[config.mk]
export PLATFORM = asap7
export DESIGN_NAME = stream_max_tracker
export DESIGN_NICKNAME = d
export VERILOG_FILES = /design/src/rtl/stream_max_tracker_pkg.sv /design/src/rtl/stream_max_tracker_cmp.sv /design/src/rtl/stream_max_tracker.sv
export SDC_FILE = /design/constraint.sdc
export NUM_CORES = 1
export LEC_CHECK = 0
export BUFFER_PORTS_ARGS = -buffer_cell BUFx2_ASAP7_75t_R
export CAP_MARGIN = 20
export CORE_MARGIN = 1.2
export CORE_UTILIZATION = 50
export CORNER = BC
export CTS_CLUSTER_SIZE = 24
export DETAILED_ROUTE_END_ITERATION = 7
export GPL_TIMING_DRIVEN = 0
export HOLD_SLACK_MARGIN = 2.0
export PLACE_DENSITY = 0.81
export SYNTH_ARGS = -nofsm -noshare
export SYNTH_HDL_FRONTEND = slang
export SYNTH_SLANG_ARGS = --single-unit
[constraint.sdc]
# times in ps, capacitances in fF
create_clock -name clk -period 280 [get_ports clk]
set_input_delay 14 -clock clk [delete_from_list [all_inputs] [get_ports clk]]
set_output_delay 14 -clock clk [all_outputs]
set_load 1 [all_outputs]
[src/rtl/stream_max_tracker_pkg.sv]
// stream_max_tracker_pkg: shared mode constants, FSM encoding and default sizes.
package stream_max_tracker_pkg;
  localparam logic MODE_MAX = 1'b0;
  localparam logic MODE_MIN = 1'b1;
  localparam int DEF_WIDTH = 8;
  localparam int DEF_IDX_W = 8;
  typedef enum logic [1:0] {ST_IDLE, ST_ACCUM, ST_HOLD} state_t;
endpackage

[src/rtl/stream_max_tracker_cmp.sv]
// ext_cmp: strict win test of a against b, greater for max mode, less for min mode.
module ext_cmp
  import stream_max_tracker_pkg::*;
#(
  parameter int WIDTH  = DEF_WIDTH,
  parameter bit SIGNED = 1'b0
) (
  input  logic [WIDTH-1:0] a,
  input  logic [WIDTH-1:0] b,
  input  logic             mode,
  output logic             a_wins
);
  logic gt, lt;
  assign gt = SIGNED ? ($signed(a) > $signed(b)) : (a > b);
  assign lt = SIGNED ? ($signed(a) < $signed(b)) : (a < b);
  assign a_wins = (mode == MODE_MIN) ? lt : gt;
endmodule

[src/rtl/stream_max_tracker.sv]
// stream_max_tracker: per-frame max/min finder reporting value, index and element count.
module stream_max_tracker
  import stream_max_tracker_pkg::*;
#(
  parameter int WIDTH  = DEF_WIDTH,
  parameter int IDX_W  = DEF_IDX_W,
  parameter bit SIGNED = 1'b0
) (
  input  logic             clk,
  input  logic             rst,
  input  logic             in_valid,
  output logic             in_ready,
  input  logic [WIDTH-1:0] in_data,
  input  logic             in_last,
  input  logic             in_mode,
  output logic             out_valid,
  input  logic             out_ready,
  output logic [WIDTH-1:0] out_value,
  output logic [IDX_W-1:0] out_index,
  output logic [IDX_W:0]   out_count,
  output logic             out_overflow
);
  localparam logic [IDX_W:0] FULL = {1'b1, {IDX_W{1'b0}}};
  localparam logic [IDX_W:0] ONE  = (IDX_W+1)'(1);
  state_t state_q, state_d;
  logic mode_q, mode_d, ovf_q, ovf_d, out_ovf_q, out_ovf_d;
  logic [WIDTH-1:0] best_q, best_d, out_value_q, out_value_d;
  logic [IDX_W-1:0] idx_q, idx_d, out_index_q, out_index_d, cur_idx;
  logic [IDX_W:0] cnt_q, cnt_d, out_count_q, out_count_d;
  logic acc, win, full;
  ext_cmp #(.WIDTH(WIDTH), .SIGNED(SIGNED)) u_cmp (
    .a(in_data), .b(best_q), .mode(mode_q), .a_wins(win)
  );
  assign in_ready = !rst && state_q != ST_HOLD;
  assign acc = in_valid && in_ready;
  assign full = cnt_q == FULL;
  // Elements past the exact range report the last representable index.
  assign cur_idx = full ? '1 : cnt_q[IDX_W-1:0];
  always_comb begin
    state_d = state_q;
    mode_d = mode_q;
    best_d = best_q;
    idx_d = idx_q;
    cnt_d = cnt_q;
    ovf_d = ovf_q;
    case (state_q)
      ST_IDLE: if (acc) begin
        mode_d = in_mode;
        best_d = in_data;
        idx_d = '0;
        cnt_d = ONE;
        ovf_d = 1'b0;
        state_d = in_last ? ST_HOLD : ST_ACCUM;
      end
      ST_ACCUM: if (acc) begin
        best_d = win ? in_data : best_q;
        idx_d = win ? cur_idx : idx_q;
        cnt_d = full ? cnt_q : cnt_q + ONE;
        ovf_d = ovf_q | full;
        state_d = in_last ? ST_HOLD : ST_ACCUM;
      end
      ST_HOLD: state_d = out_ready ? ST_IDLE : ST_HOLD;
      default: state_d = ST_IDLE;
    endcase
  end
  // Results are captured at the closing element so they stay stable through HOLD.
  assign out_value_d = (acc && in_last) ? best_d : out_value_q;
  assign out_index_d = (acc && in_last) ? idx_d : out_index_q;
  assign out_count_d = (acc && in_last) ? cnt_d : out_count_q;
  assign out_ovf_d = (acc && in_last) ? ovf_d : out_ovf_q;
  always_ff @(posedge clk) begin
    if (rst) begin
      state_q <= ST_IDLE;
      mode_q <= MODE_MAX;
      best_q <= '0;
      idx_q <= '0;
      cnt_q <= '0;
      ovf_q <= 1'b0;
      out_value_q <= '0;
      out_index_q <= '0;
      out_count_q <= '0;
      out_ovf_q <= 1'b0;
    end else begin
      state_q <= state_d;
      mode_q <= mode_d;
      best_q <= best_d;
      idx_q <= idx_d;
      cnt_q <= cnt_d;
      ovf_q <= ovf_d;
      out_value_q <= out_value_d;
      out_index_q <= out_index_d;
      out_count_q <= out_count_d;
      out_ovf_q <= out_ovf_d;
    end
  end
  assign out_valid = state_q == ST_HOLD;
  assign out_value = out_value_q;
  assign out_index = out_index_q;
  assign out_count = out_count_q;
  assign out_overflow = out_ovf_q;
endmodule

==> impl_metrics.env, run 1 <==
export IMPL_r2r_end="out_value[5]$_SDFFE_PP0P_"
export IMPL_antenna_violating_nets_post_route=0
export IMPL_worst_pin_slew_ps=65.2
export IMPL_layout_area_overhead_vs_synth_pct=14.8
export IMPL_worst_slack_ps=27.3
export IMPL_mostFrequentLayoutCell="BUFx2_ASAP7_75t_R"
export IMPL_worstHoldStart="rst"
export IMPL_max_freq_ghz=3.96
export IMPL_worstHoldPathCells=4
export IMPL_hold_end="out_count[1]$_SDFFE_PP0P_"
export IMPL_grt_setup_unrepaired="no"
export IMPL_vdd_drop_max_mv=3.16
export IMPL_route_detailed_vias_per_inst=6.78
export IMPL_place_gp_congestion=0.545
export IMPL_critical_path_startpoint="best_q[7]$_SDFF_PP0_"
export IMPL_drcViolationCount=0
export IMPL_power_density_nw_per_um2=12200
export IMPL_pre_cts_slack_ps=28.6
export IMPL_critical_path_required_ps=316
export IMPL_critical_path_top_delay_family="compound AO/OA/AOI/OAI gates"
export IMPL_detailedRoute_firstIterationViolations=140
export IMPL_synth_async_sr_flop_share_pct=0
export IMPL_cap_viol_max_count=0
export IMPL_layout_drive_gt1_share_pct=47.1
export IMPL_synthesis_area_um2=41.4
export IMPL_grt_max_degree=16
export IMPL_outcome="complete, no violations"
export IMPL_postSynth_topFlopCell="DFFHQNx1_ASAP7_75t_R"
export IMPL_post_dp_hpwl_um=617
export IMPL_net_count_reported_at_finish=394
export IMPL_timing_critical_path_fanout_max=10
export IMPL_fin_worst_hold_slack_ps=6.04
export IMPL_cts_sinks=55
export IMPL_critical_path_most_common_cell="OA21x2_ASAP7_75t_R"
export IMPL_cts_tree="built"
export IMPL_timing_critical_path_cells="XOR2x1 -> AND5x2 -> OA21x2 -> NOR3x1 -> OAI21x1 -> BUFx6f -> AO32x1 -> OA21x2"
export IMPL_first_pass_iters=3
export IMPL_final_period_utilization_pct=90.3
export IMPL_clock_tree_root_cell="BUFx2_ASAP7_75t_R"
export IMPL_yosys_warnings=1
export IMPL_reg2reg_from="best_q[7]$_SDFF_PP0_"
export IMPL_place_detailed_instances=431
export IMPL_min_delay_path_class="in2reg"
export IMPL_num_vias=3026
export IMPL_die_footprint_um2=132
export IMPL_syn_nets=339
export IMPL_worst_endpoint_arrival_ps=289
export IMPL_post_synth_cell_area_avg_um2=0.127
export IMPL_total_design_power_w=0.000579
export IMPL_cts_made_buffers=5
export IMPL_first_global_vias=2787
export IMPL_num_fill_cells=460
export IMPL_critPathLaunchType="flop"
export IMPL_die_height_um=11.5
export IMPL_global_route_overflow_total=0
export IMPL_diodes=0
export IMPL_synth_seq_area_share_pct=38.8
export IMPL_period_needed_ps=253
export IMPL_leak_nw=31.6
export IMPL_worst_path_stages=8
export IMPL_report_final_slew_viol_count=0
export IMPL_first_pass_grt_wire_length_um=1340
export IMPL_clk_path_buf_depth=2
export IMPL_endpoint_kind="flop"
export IMPL_relSlewSlack_pct=79.6
export IMPL_critPathSlowestCell="DFFHQNx1_ASAP7_75t_R"
export IMPL_critical_path_buf_inv_count=1
export IMPL_critical_path_max_stage_delay_ps=55
export IMPL_worst_case_register_to_register_setup_slack_ps=27
export IMPL_initial_core_util_pct=51.5
export IMPL_grtUsageTotal_pct=7.63
export IMPL_worst_setup_path_type="reg2reg"
export IMPL_routedWlPerCell_um=1.83
export IMPL_cts_htree_levels=2
export IMPL_timing_clock_skew_ps=4.37
export IMPL_port_buffer_count=40
export IMPL_detail_route_wirelength_um=815
export IMPL_hold_violations=0
export IMPL_clk_insertion_delay_late_ps=43
export IMPL_setup_viol_count_final=0
export IMPL_clk_pin_slew_ps=33
export IMPL_std_cell_core_area_um2=80.4
export IMPL_layout_common_cells="BUFx2_ASAP7_75t_R (68), DFFHQNx1_ASAP7_75t_R (55), INVx1_ASAP7_75t_R (50)"
export IMPL_rows=33
export IMPL_die_width_um=11.5
export IMPL_post_synth_inst_count=325
export IMPL_flip_flop_and_latch_count_after_synthesis=55
export IMPL_worst_r2r_cell_count=8
export IMPL_yosysUniqueCellTypes=37
export IMPL_timing_setup_tns_ps=0
export IMPL_num_io_pins=42
export IMPL_stdcell_count=446
-- metrics by stage --
stage / cell area (um^2) / utilization (%)
after floorplan: 41.4 / -
after global placement: 46.2 / 57.5
after detailed placement: 46.2 / 57.5
after CTS: 47.5 / 59.1
after global routing: 47.5 / 59.1
final: 47.5 / 59.1
-- power breakdown --
group          internal [W]  switching [W]  total, W
logic             0.0000568      0.0000538  0.000111
clock network     0.0000574      0.0000912  0.000149
registers          0.000312     0.00000730  0.000319
-- layer usage --
metal	track usage (%)	wire length, um	share of wire (%)	vias up
M2	17.8	327	40	1599
M5	1.54	17	2.1	2
M6	0	0	0	0
M4	2.29	74	9.1	26
M1	-	-	-	1220
M7	0	0	0	-
M3	15.4	395	48	179
-- what timing repair did --
item	4_1_cts	5_1_grt
hold buffers	8	0
endpoints found under the hold margin	4	0
setup buffers	0	0
resized for setup	0	0
-- kinds of logic (layout without fill, tap and decap cells) --
family                   count (synthesis)  count (layout)  synth area share [%]
AND/OR/NAND/NOR                         94              94                  21.2
AO/OA/AOI/OAI                           98              98                  27.3
adder cells (fa/ha/maj)                  1               1                 0.317
buffers and inverters                   68             123                  8.84
XOR/XNOR                                 9               9                  3.56
flip-flops                              55              55                  38.8
-- registers in the layout (all words and copies together), names as in the netlist --
name          cells
cnt_q             9
mode_q            1
state_q           2
out_index         8
out_overflow      1
ovf_q             1
out_value         8
idx_q             8
best_q            8
out_count         9
-- area by class of cell --
class                   count  area (um^2)  area share [%]
flip-flops and latches     55         16.0            33.8
repair buffers             48         3.50            7.36
clock buffers               7        0.714            1.50
inverters                  50         2.19            4.60
plain buffers              18         1.47            3.10
well taps                  66         1.92            4.05
multi-input cells         202         21.7            45.6
-- worst max path at each step --
stage	endpoint	slack (ps)
floorplan	out_value[0]$_SDFFE_PP0P_	48
global placement	out_value[4]$_SDFFE_PP0P_	29
detailed placement	out_value[5]$_SDFFE_PP0P_	29
CTS	out_value[5]$_SDFFE_PP0P_	29
global route	out_value[5]$_SDFFE_PP0P_	20
finish	out_value[5]$_SDFFE_PP0P_	27
-- worst reg2reg max path: stages (launching register included) --
cell	delay, ps
DFFHQNx1_ASAP7_75t_R	55
XOR2x1_ASAP7_75t_R	23
AND5x2_ASAP7_75t_R	32
OA21x2_ASAP7_75t_R	19
NOR3x1_ASAP7_75t_R	16
OAI21x1_ASAP7_75t_R	35
BUFx6f_ASAP7_75t_R	25
AO32x1_ASAP7_75t_R	24
OA21x2_ASAP7_75t_R	18
-- Yosys cell counts (7+ instances only) --
master / count / area [um^2]
DFFHQNx1_ASAP7_75t_R: 55 / 16.0
INVx1_ASAP7_75t_R: 50 / 2.19
OA21x2_ASAP7_75t_R: 30 / 3.06
AND2x2_ASAP7_75t_R: 25 / 2.19
OA211x2_ASAP7_75t_R: 25 / 2.92
AND3x1_ASAP7_75t_R: 15 / 1.31
BUFx2_ASAP7_75t_R: 15 / 1.09
NAND2x1_ASAP7_75t_R: 12 / 1.05
NOR2x1_ASAP7_75t_R: 11 / 0.962
OAI21x1_ASAP7_75t_R: 11 / 1.28
AO21x1_ASAP7_75t_R: 9 / 0.787
AO32x1_ASAP7_75t_R: 8 / 0.933
OR3x1_ASAP7_75t_R: 7 / 0.612
OR3x2_ASAP7_75t_R: 7 / 0.714
Note: power is estimated with default switching activity, not from simulation.
==> run 2, diff against run 1 <==
Settings changed: BUFFER_PORTS_ARGS -buffer_cell BUFx2_ASAP7_75t_R to not set, CORE_MARGIN 1.2 to not set, DONT_BUFFER_PORTS set to 1, PLACE_DENSITY 0.81 to 0.77.
==> impl_metrics.env, run 2 (synthesis results as in run 1) <==
export IMPL_outcome="complete, no violations"
export IMPL_critical_path_buf_inv_count=1
export IMPL_num_vias=2947
export IMPL_critical_path_required_ps=317
export IMPL_cts_htree_levels=2
export IMPL_net_count_reported_at_finish=369
export IMPL_hold_violations=0
export IMPL_port_buffer_count=0
export IMPL_placed_area_um2=43.3
export IMPL_reg2reg_from="best_q[7]$_SDFF_PP0_"
export IMPL_vdd_drop_max_mv=3.59
export IMPL_diodes=0
export IMPL_die_footprint_um2=123
export IMPL_global_route_overflow_total=0
export IMPL_setup_viol_count_final=0
export IMPL_power_report_internal_total_w=0.000441
export IMPL_clk_insertion_delay_late_ps=44
export IMPL_worst_r2r_cell_count=8
export IMPL_clk_path_buf_depth=2
export IMPL_critPathSlowestCell="DFFHQNx1_ASAP7_75t_R"
export IMPL_period_needed_ps=254
export IMPL_r2r_end="out_value[6]$_SDFFE_PP0P_"
export IMPL_place_gp_congestion=0.538
export IMPL_comb_power_share_pct=17.0
export IMPL_cap_viol_max_count=0
export IMPL_initial_core_util_pct=51.5
export IMPL_relSlewSlack_pct=80.3
export IMPL_critical_path_top_delay_family="compound AO/OA/AOI/OAI gates"
export IMPL_grtUsageTotal_pct=8.17
export IMPL_critical_path_max_stage_delay_ps=55
export IMPL_first_global_vias=2690
export IMPL_worst_case_register_to_register_setup_slack_ps=26
export IMPL_timing_critical_path_fanout_max=10
export IMPL_rows=33
export IMPL_antenna_violating_nets_post_route=0
export IMPL_detail_route_wirelength_um=809
export IMPL_cts_tree="built"
export IMPL_post_dp_hpwl_um=598
export IMPL_crit_end="out_value[6]$_SDFFE_PP0P_"
export IMPL_final_period_utilization_pct=90.9
export IMPL_first_pass_iters=4
export IMPL_clockPowerShare_pct=29.7
export IMPL_grt_setup_unrepaired="no"
export IMPL_layout_common_cells="DFFHQNx1_ASAP7_75t_R (55), INVx1_ASAP7_75t_R (50), BUFx2_ASAP7_75t_R (43)"
export IMPL_power_share_switching_pct=26.3
export IMPL_cts_sinks=55
export IMPL_postCtsSetupRepairBufs=0
export IMPL_grt_max_degree=18
export IMPL_first_pass_grt_wire_length_um=1300
export IMPL_report_final_slew_viol_count=0
export IMPL_max_freq_ghz=3.93
export IMPL_clock_tree_root_cell="BUFx2_ASAP7_75t_R"
export IMPL_critPathLaunchType="flop"
export IMPL_seq_area_um2=16.0
export IMPL_routedWlPerCell_um=1.92
export IMPL_die_width_um=11.1
export IMPL_worst_endpoint_arrival_ps=292
export IMPL_endpoint_kind="flop"
export IMPL_worst_setup_path_type="reg2reg"
export IMPL_power_net_switching_w=0.000158
export IMPL_detailedRoute_firstIterationViolations=89
export IMPL_post_route_cell_area_um2=45.9
export IMPL_timing_setup_tns_ps=0
export IMPL_mostFrequentLayoutCell="DFFHQNx1_ASAP7_75t_R"
export IMPL_num_io_pins=42
export IMPL_sequentialPowerShare_pct=53.3
export IMPL_leak_nw=30.4
export IMPL_die_height_um=11.1
export IMPL_layout_area_overhead_vs_synth_pct=11.0
export IMPL_timing_clock_skew_ps=5.18
export IMPL_num_fill_cells=404
export IMPL_multiInputGateArea_um2=21.7
export IMPL_layout_drive_gt1_share_pct=43.5
export IMPL_worst_path_stages=8
export IMPL_min_delay_path_class="in2reg"
export IMPL_critical_path_startpoint="best_q[7]$_SDFF_PP0_"
export IMPL_drcViolationCount=0
export IMPL_route_detailed_vias_per_inst=6.98
export IMPL_worst_pin_slew_ps=63.0
export IMPL_power_density_nw_per_um2=13000
export IMPL_clk_pin_slew_ps=39
export IMPL_timing_critical_path_cells="XOR2x1 -> AND3x1 -> AO221x1 -> OA211x2 -> OAI21x1 -> BUFx6f -> AO32x1 -> OA21x2"
export IMPL_cts_made_buffers=5
export IMPL_std_cell_core_area_um2=80.4
run 2: cell types whose count changed in the layout (fill, tap and decap cells not counted), sizes merged:
cell	previous run	this run
BUF	73	48
INV	50	51
run 2: area by class of cell:
cell class / instances / area share (%)
clock inverters: 1 / 0.254
clock buffers: 7 / 1.81
plain buffers: 18 / 3.21
flip-flops and latches: 55 / 34.9
multi-input cells: 202 / 47.2
well taps: 66 / 4.19
repair buffers: 23 / 3.65
inverters: 50 / 4.76
run 2: timing repair:
| action | 4_1_cts | 5_1_grt |
|---|---|---|
| hold endpoints to repair | 20 | 3 |
| hold buffers | 20 | 3 |
| resized for setup | 0 | 0 |
run 2: worst min-delay path, delay by kind of cell:
family	cells	cell delay (ps)
buffers and inverters	3	32
AO/OA/AOI/OAI	1	17
run 2: how the worst min path moves through the flow:
stage | startpoint | to | slack, ps | depth (start not counted)
6_report | in_valid | state_q[0]$_SDFFE_PP0P_ | 4 | 4
5_1_grt | in_valid | state_q[0]$_SDFFE_PP0P_ | 2 | 4
4_1_cts | in_data[2] | best_q[2]$_SDFF_PP0_ | 2 | 4
3_5_place_dp | in_mode | mode_q$_SDFFE_PP0P_ | 25 | 1
3_3_place_gp | in_mode | mode_q$_SDFFE_PP0P_ | 25 | 1
2_1_floorplan | in_mode | mode_q$_SDFFE_PP0P_ | 25 | 1
run 2: power by group through the flow:
stage	Sequential, W	Clock, W	Combinational, W
floorplan	0.000330	0	0.0000843
global placement	0.000330	0	0.0000928
detailed placement	0.000331	0	0.0000933
CTS	0.000319	0.000179	0.000101
global route	0.000320	0.000188	0.000106
finish	0.000319	0.000178	0.000102
run 2: metal layers:
metal  wire length [um]  up-vias  track usage (%)
M7                    0        -                0
M2                  306     1565             18.9
M1                    -     1170                -
M5                   30        0             2.25
M6                    0        0                0
M4                   80       31             2.50
M3                  391      181             16.1
run 2: through the flow:
| step | instances | util [%] | setup WS (ps) | total power [W] | hold slack (ps) |
|---|---|---|---|---|---|
| after detailed placement | 391 | 53.9 | 29.5 | 0.000424 | 25.3 |
| after CTS | 419 | 56.9 | 28.6 | 0.000600 | 2.40 |
| final | 422 | 57.2 | 25.5 | 0.000599 | 4.31 |
| after floorplan | 325 | - | 47.6 | 0.000414 | 25.1 |
| after global placement | 391 | 53.9 | 29.6 | 0.000423 | 25.2 |
| after global routing | 422 | 57.2 | 19.9 | 0.000615 | 2.02 |
==> run 3, diff against run 2 <==
Clock period 280 ps to 297 ps, I/O delays scaled along.
==> impl_metrics.env, run 3 (synthesis results as in run 1) <==
export IMPL_outcome="complete, no violations"
export IMPL_critPathLaunchType="flop"
export IMPL_critical_path_top_delay_family="compound AO/OA/AOI/OAI gates"
export IMPL_clk_pin_slew_ps=39
export IMPL_antenna_violating_nets_post_route=0
export IMPL_clk_path_buf_depth=2
export IMPL_cts_hold_fix_buffers=19
export IMPL_worst_pin_slew_ps=62.6
export IMPL_leak_nw=30.4
export IMPL_die_width_um=11.1
export IMPL_grt_setup_unrepaired="no"
export IMPL_clk_insertion_delay_late_ps=44
export IMPL_detail_route_wirelength_um=809
export IMPL_num_fill_cells=403
export IMPL_m2_length_um=306
export IMPL_layout_drive_gt1_share_pct=43.5
export IMPL_routed_wl_m4_um=81
export IMPL_post_dp_hpwl_um=598
export IMPL_clock_tree_root_cell="BUFx2_ASAP7_75t_R"
export IMPL_grtUsageTotal_pct=8.17
export IMPL_global_route_overflow_total=0
export IMPL_cts_sinks=55
export IMPL_std_cell_core_area_um2=80.4
export IMPL_power_density_nw_per_um2=12300
export IMPL_worst_r2r_cell_count=8
export IMPL_critical_path_buf_inv_count=1
export IMPL_hold_end="state_q[0]$_SDFFE_PP0P_"
export IMPL_timing_critical_path_fanout_max=10
export IMPL_final_period_utilization_pct=85.6
export IMPL_pre_cts_slack_ps=46.5
export IMPL_detailedRoute_firstIterationViolations=85
export IMPL_vdd_drop_max_mv=3.39
export IMPL_die_height_um=11.1
export IMPL_seq_area_um2=16.0
export IMPL_grt_max_degree=18
export IMPL_min_delay_path_class="in2reg"
export IMPL_num_vias=2925
export IMPL_first_global_vias=2690
export IMPL_route_m3_wl_um=390
export IMPL_timing_clock_skew_ps=5.22
export IMPL_routedWlPerCell_um=1.92
export IMPL_dr_max_layer_used="M5"
export IMPL_diodes=0
export IMPL_net_count_reported_at_finish=369
export IMPL_worst_case_register_to_register_setup_slack_ps=43
export IMPL_max_freq_ghz=3.93
export IMPL_first_pass_grt_wire_length_um=1300
export IMPL_critical_path_max_stage_delay_ps=55
export IMPL_worstHoldPathCells=4
export IMPL_timing_setup_tns_ps=0
export IMPL_layout_common_cells="DFFHQNx1_ASAP7_75t_R (55), INVx1_ASAP7_75t_R (50), BUFx2_ASAP7_75t_R (43)"
export IMPL_cts_htree_levels=2
export IMPL_cts_repair_resized=0
export IMPL_r2r_end="out_value[4]$_SDFFE_PP0P_"
export IMPL_cts_tree="built"
export IMPL_endpoint_kind="flop"
export IMPL_hold_violations=0
export IMPL_multiInputGateArea_um2=21.7
export IMPL_place_gp_congestion=0.538
export IMPL_critPathSlowestCell="DFFHQNx1_ASAP7_75t_R"
export IMPL_cts_made_buffers=5
export IMPL_cap_viol_max_count=0
export IMPL_setup_viol_count_final=0
export IMPL_period_needed_ps=254
export IMPL_route_detailed_vias_per_inst=6.93
export IMPL_port_buffer_count=0
export IMPL_postCtsSetupRepairBufs=0
export IMPL_layout_area_overhead_vs_synth_pct=11.0
export IMPL_rows=33
export IMPL_initial_core_util_pct=51.5
export IMPL_first_pass_iters=4
export IMPL_worstHoldStart="in_valid"
export IMPL_worst_slack_ps=42.7
export IMPL_num_io_pins=42
export IMPL_mostFrequentLayoutCell="DFFHQNx1_ASAP7_75t_R"
export IMPL_timing_critical_path_cells="XOR2x1 -> AND3x1 -> AO221x1 -> OA211x2 -> OAI21x1 -> BUFx6f -> AO32x1 -> OA21x2"
export IMPL_critical_path_required_ps=334
export IMPL_drcViolationCount=0
export IMPL_die_footprint_um2=123
export IMPL_worst_setup_path_type="reg2reg"
export IMPL_worst_endpoint_arrival_ps=291
export IMPL_reg2reg_from="best_q[7]$_SDFF_PP0_"
export IMPL_report_final_slew_viol_count=0
export IMPL_relSlewSlack_pct=80.4
[run 3: cell counts in the layout (fill, tap and decap cells not counted)]
No cell type changed its count.
[run 3: final cells by class]
cell class,instances,area share (%)
Multi-Input combinational cell,202,47.2
Sequential cell,55,34.9
Inverter,50,4.76
Tap cell,66,4.19
Timing Repair Buffer,23,3.65
Buffer,18,3.21
Clock buffer,7,1.81
Clock inverter,1,0.254
[run 3: worst max path at each step]
| stage | from | to | slack [ps] | cells past startpoint |
|---|---|---|---|---|
| after floorplan | best_q[3]$_SDFF_PP0_ | out_value[0]$_SDFFE_PP0P_ | 65 | 8 |
| after global placement | best_q[7]$_SDFF_PP0_ | out_value[5]$_SDFFE_PP0P_ | 47 | 8 |
| after detailed placement | best_q[7]$_SDFF_PP0_ | out_value[5]$_SDFFE_PP0P_ | 47 | 8 |
| after CTS | best_q[7]$_SDFF_PP0_ | out_value[5]$_SDFFE_PP0P_ | 46 | 8 |
| after global routing | best_q[7]$_SDFF_PP0_ | out_value[5]$_SDFFE_PP0P_ | 37 | 8 |
| final | best_q[7]$_SDFF_PP0_ | out_value[4]$_SDFFE_PP0P_ | 43 | 8 |
[run 3: tightest hold or removal path, cell delays in order]
cell and delay [ps]:
BUFx2_ASAP7_75t_R 12, INVx1_ASAP7_75t_R 9, OA21x2_ASAP7_75t_R 17, BUFx2_ASAP7_75t_R 12
[run 3: power breakdown]
group	internal [W]	total (W)	leakage [nW]	switching, W
clock	0.0000731	0.000168	0.772	0.0000945
sequential	0.000294	0.000301	9.01	0.00000678
combinational	0.0000485	0.0000959	20.6	0.0000474
total	0.000416	0.000565	30.4	0.000149
[run 3: per-layer routing]
metal | track usage [%] | up-vias
M3 | 16.1 | 172
M7 | 0 | -
M4 | 2.50 | 31
M5 | 2.25 | 0
M1 | - | 1170
M6 | 0 | 0
M2 | 18.9 | 1552
[run 3: stage by stage]
stage | area (um^2) | total power [W] | hold WS (ps) | cells | utilization, %
floorplan | 41.4 | 0.000390 | 25.9 | 325 | -
global placement | 43.3 | 0.000399 | 26.1 | 391 | 53.9
detailed placement | 43.3 | 0.000400 | 26.1 | 391 | 53.9
CTS | 45.6 | 0.000565 | 2.07 | 418 | 56.8
global route | 45.9 | 0.000579 | 2.87 | 422 | 57.2
finish | 45.9 | 0.000565 | 5.17 | 422 | 57.2
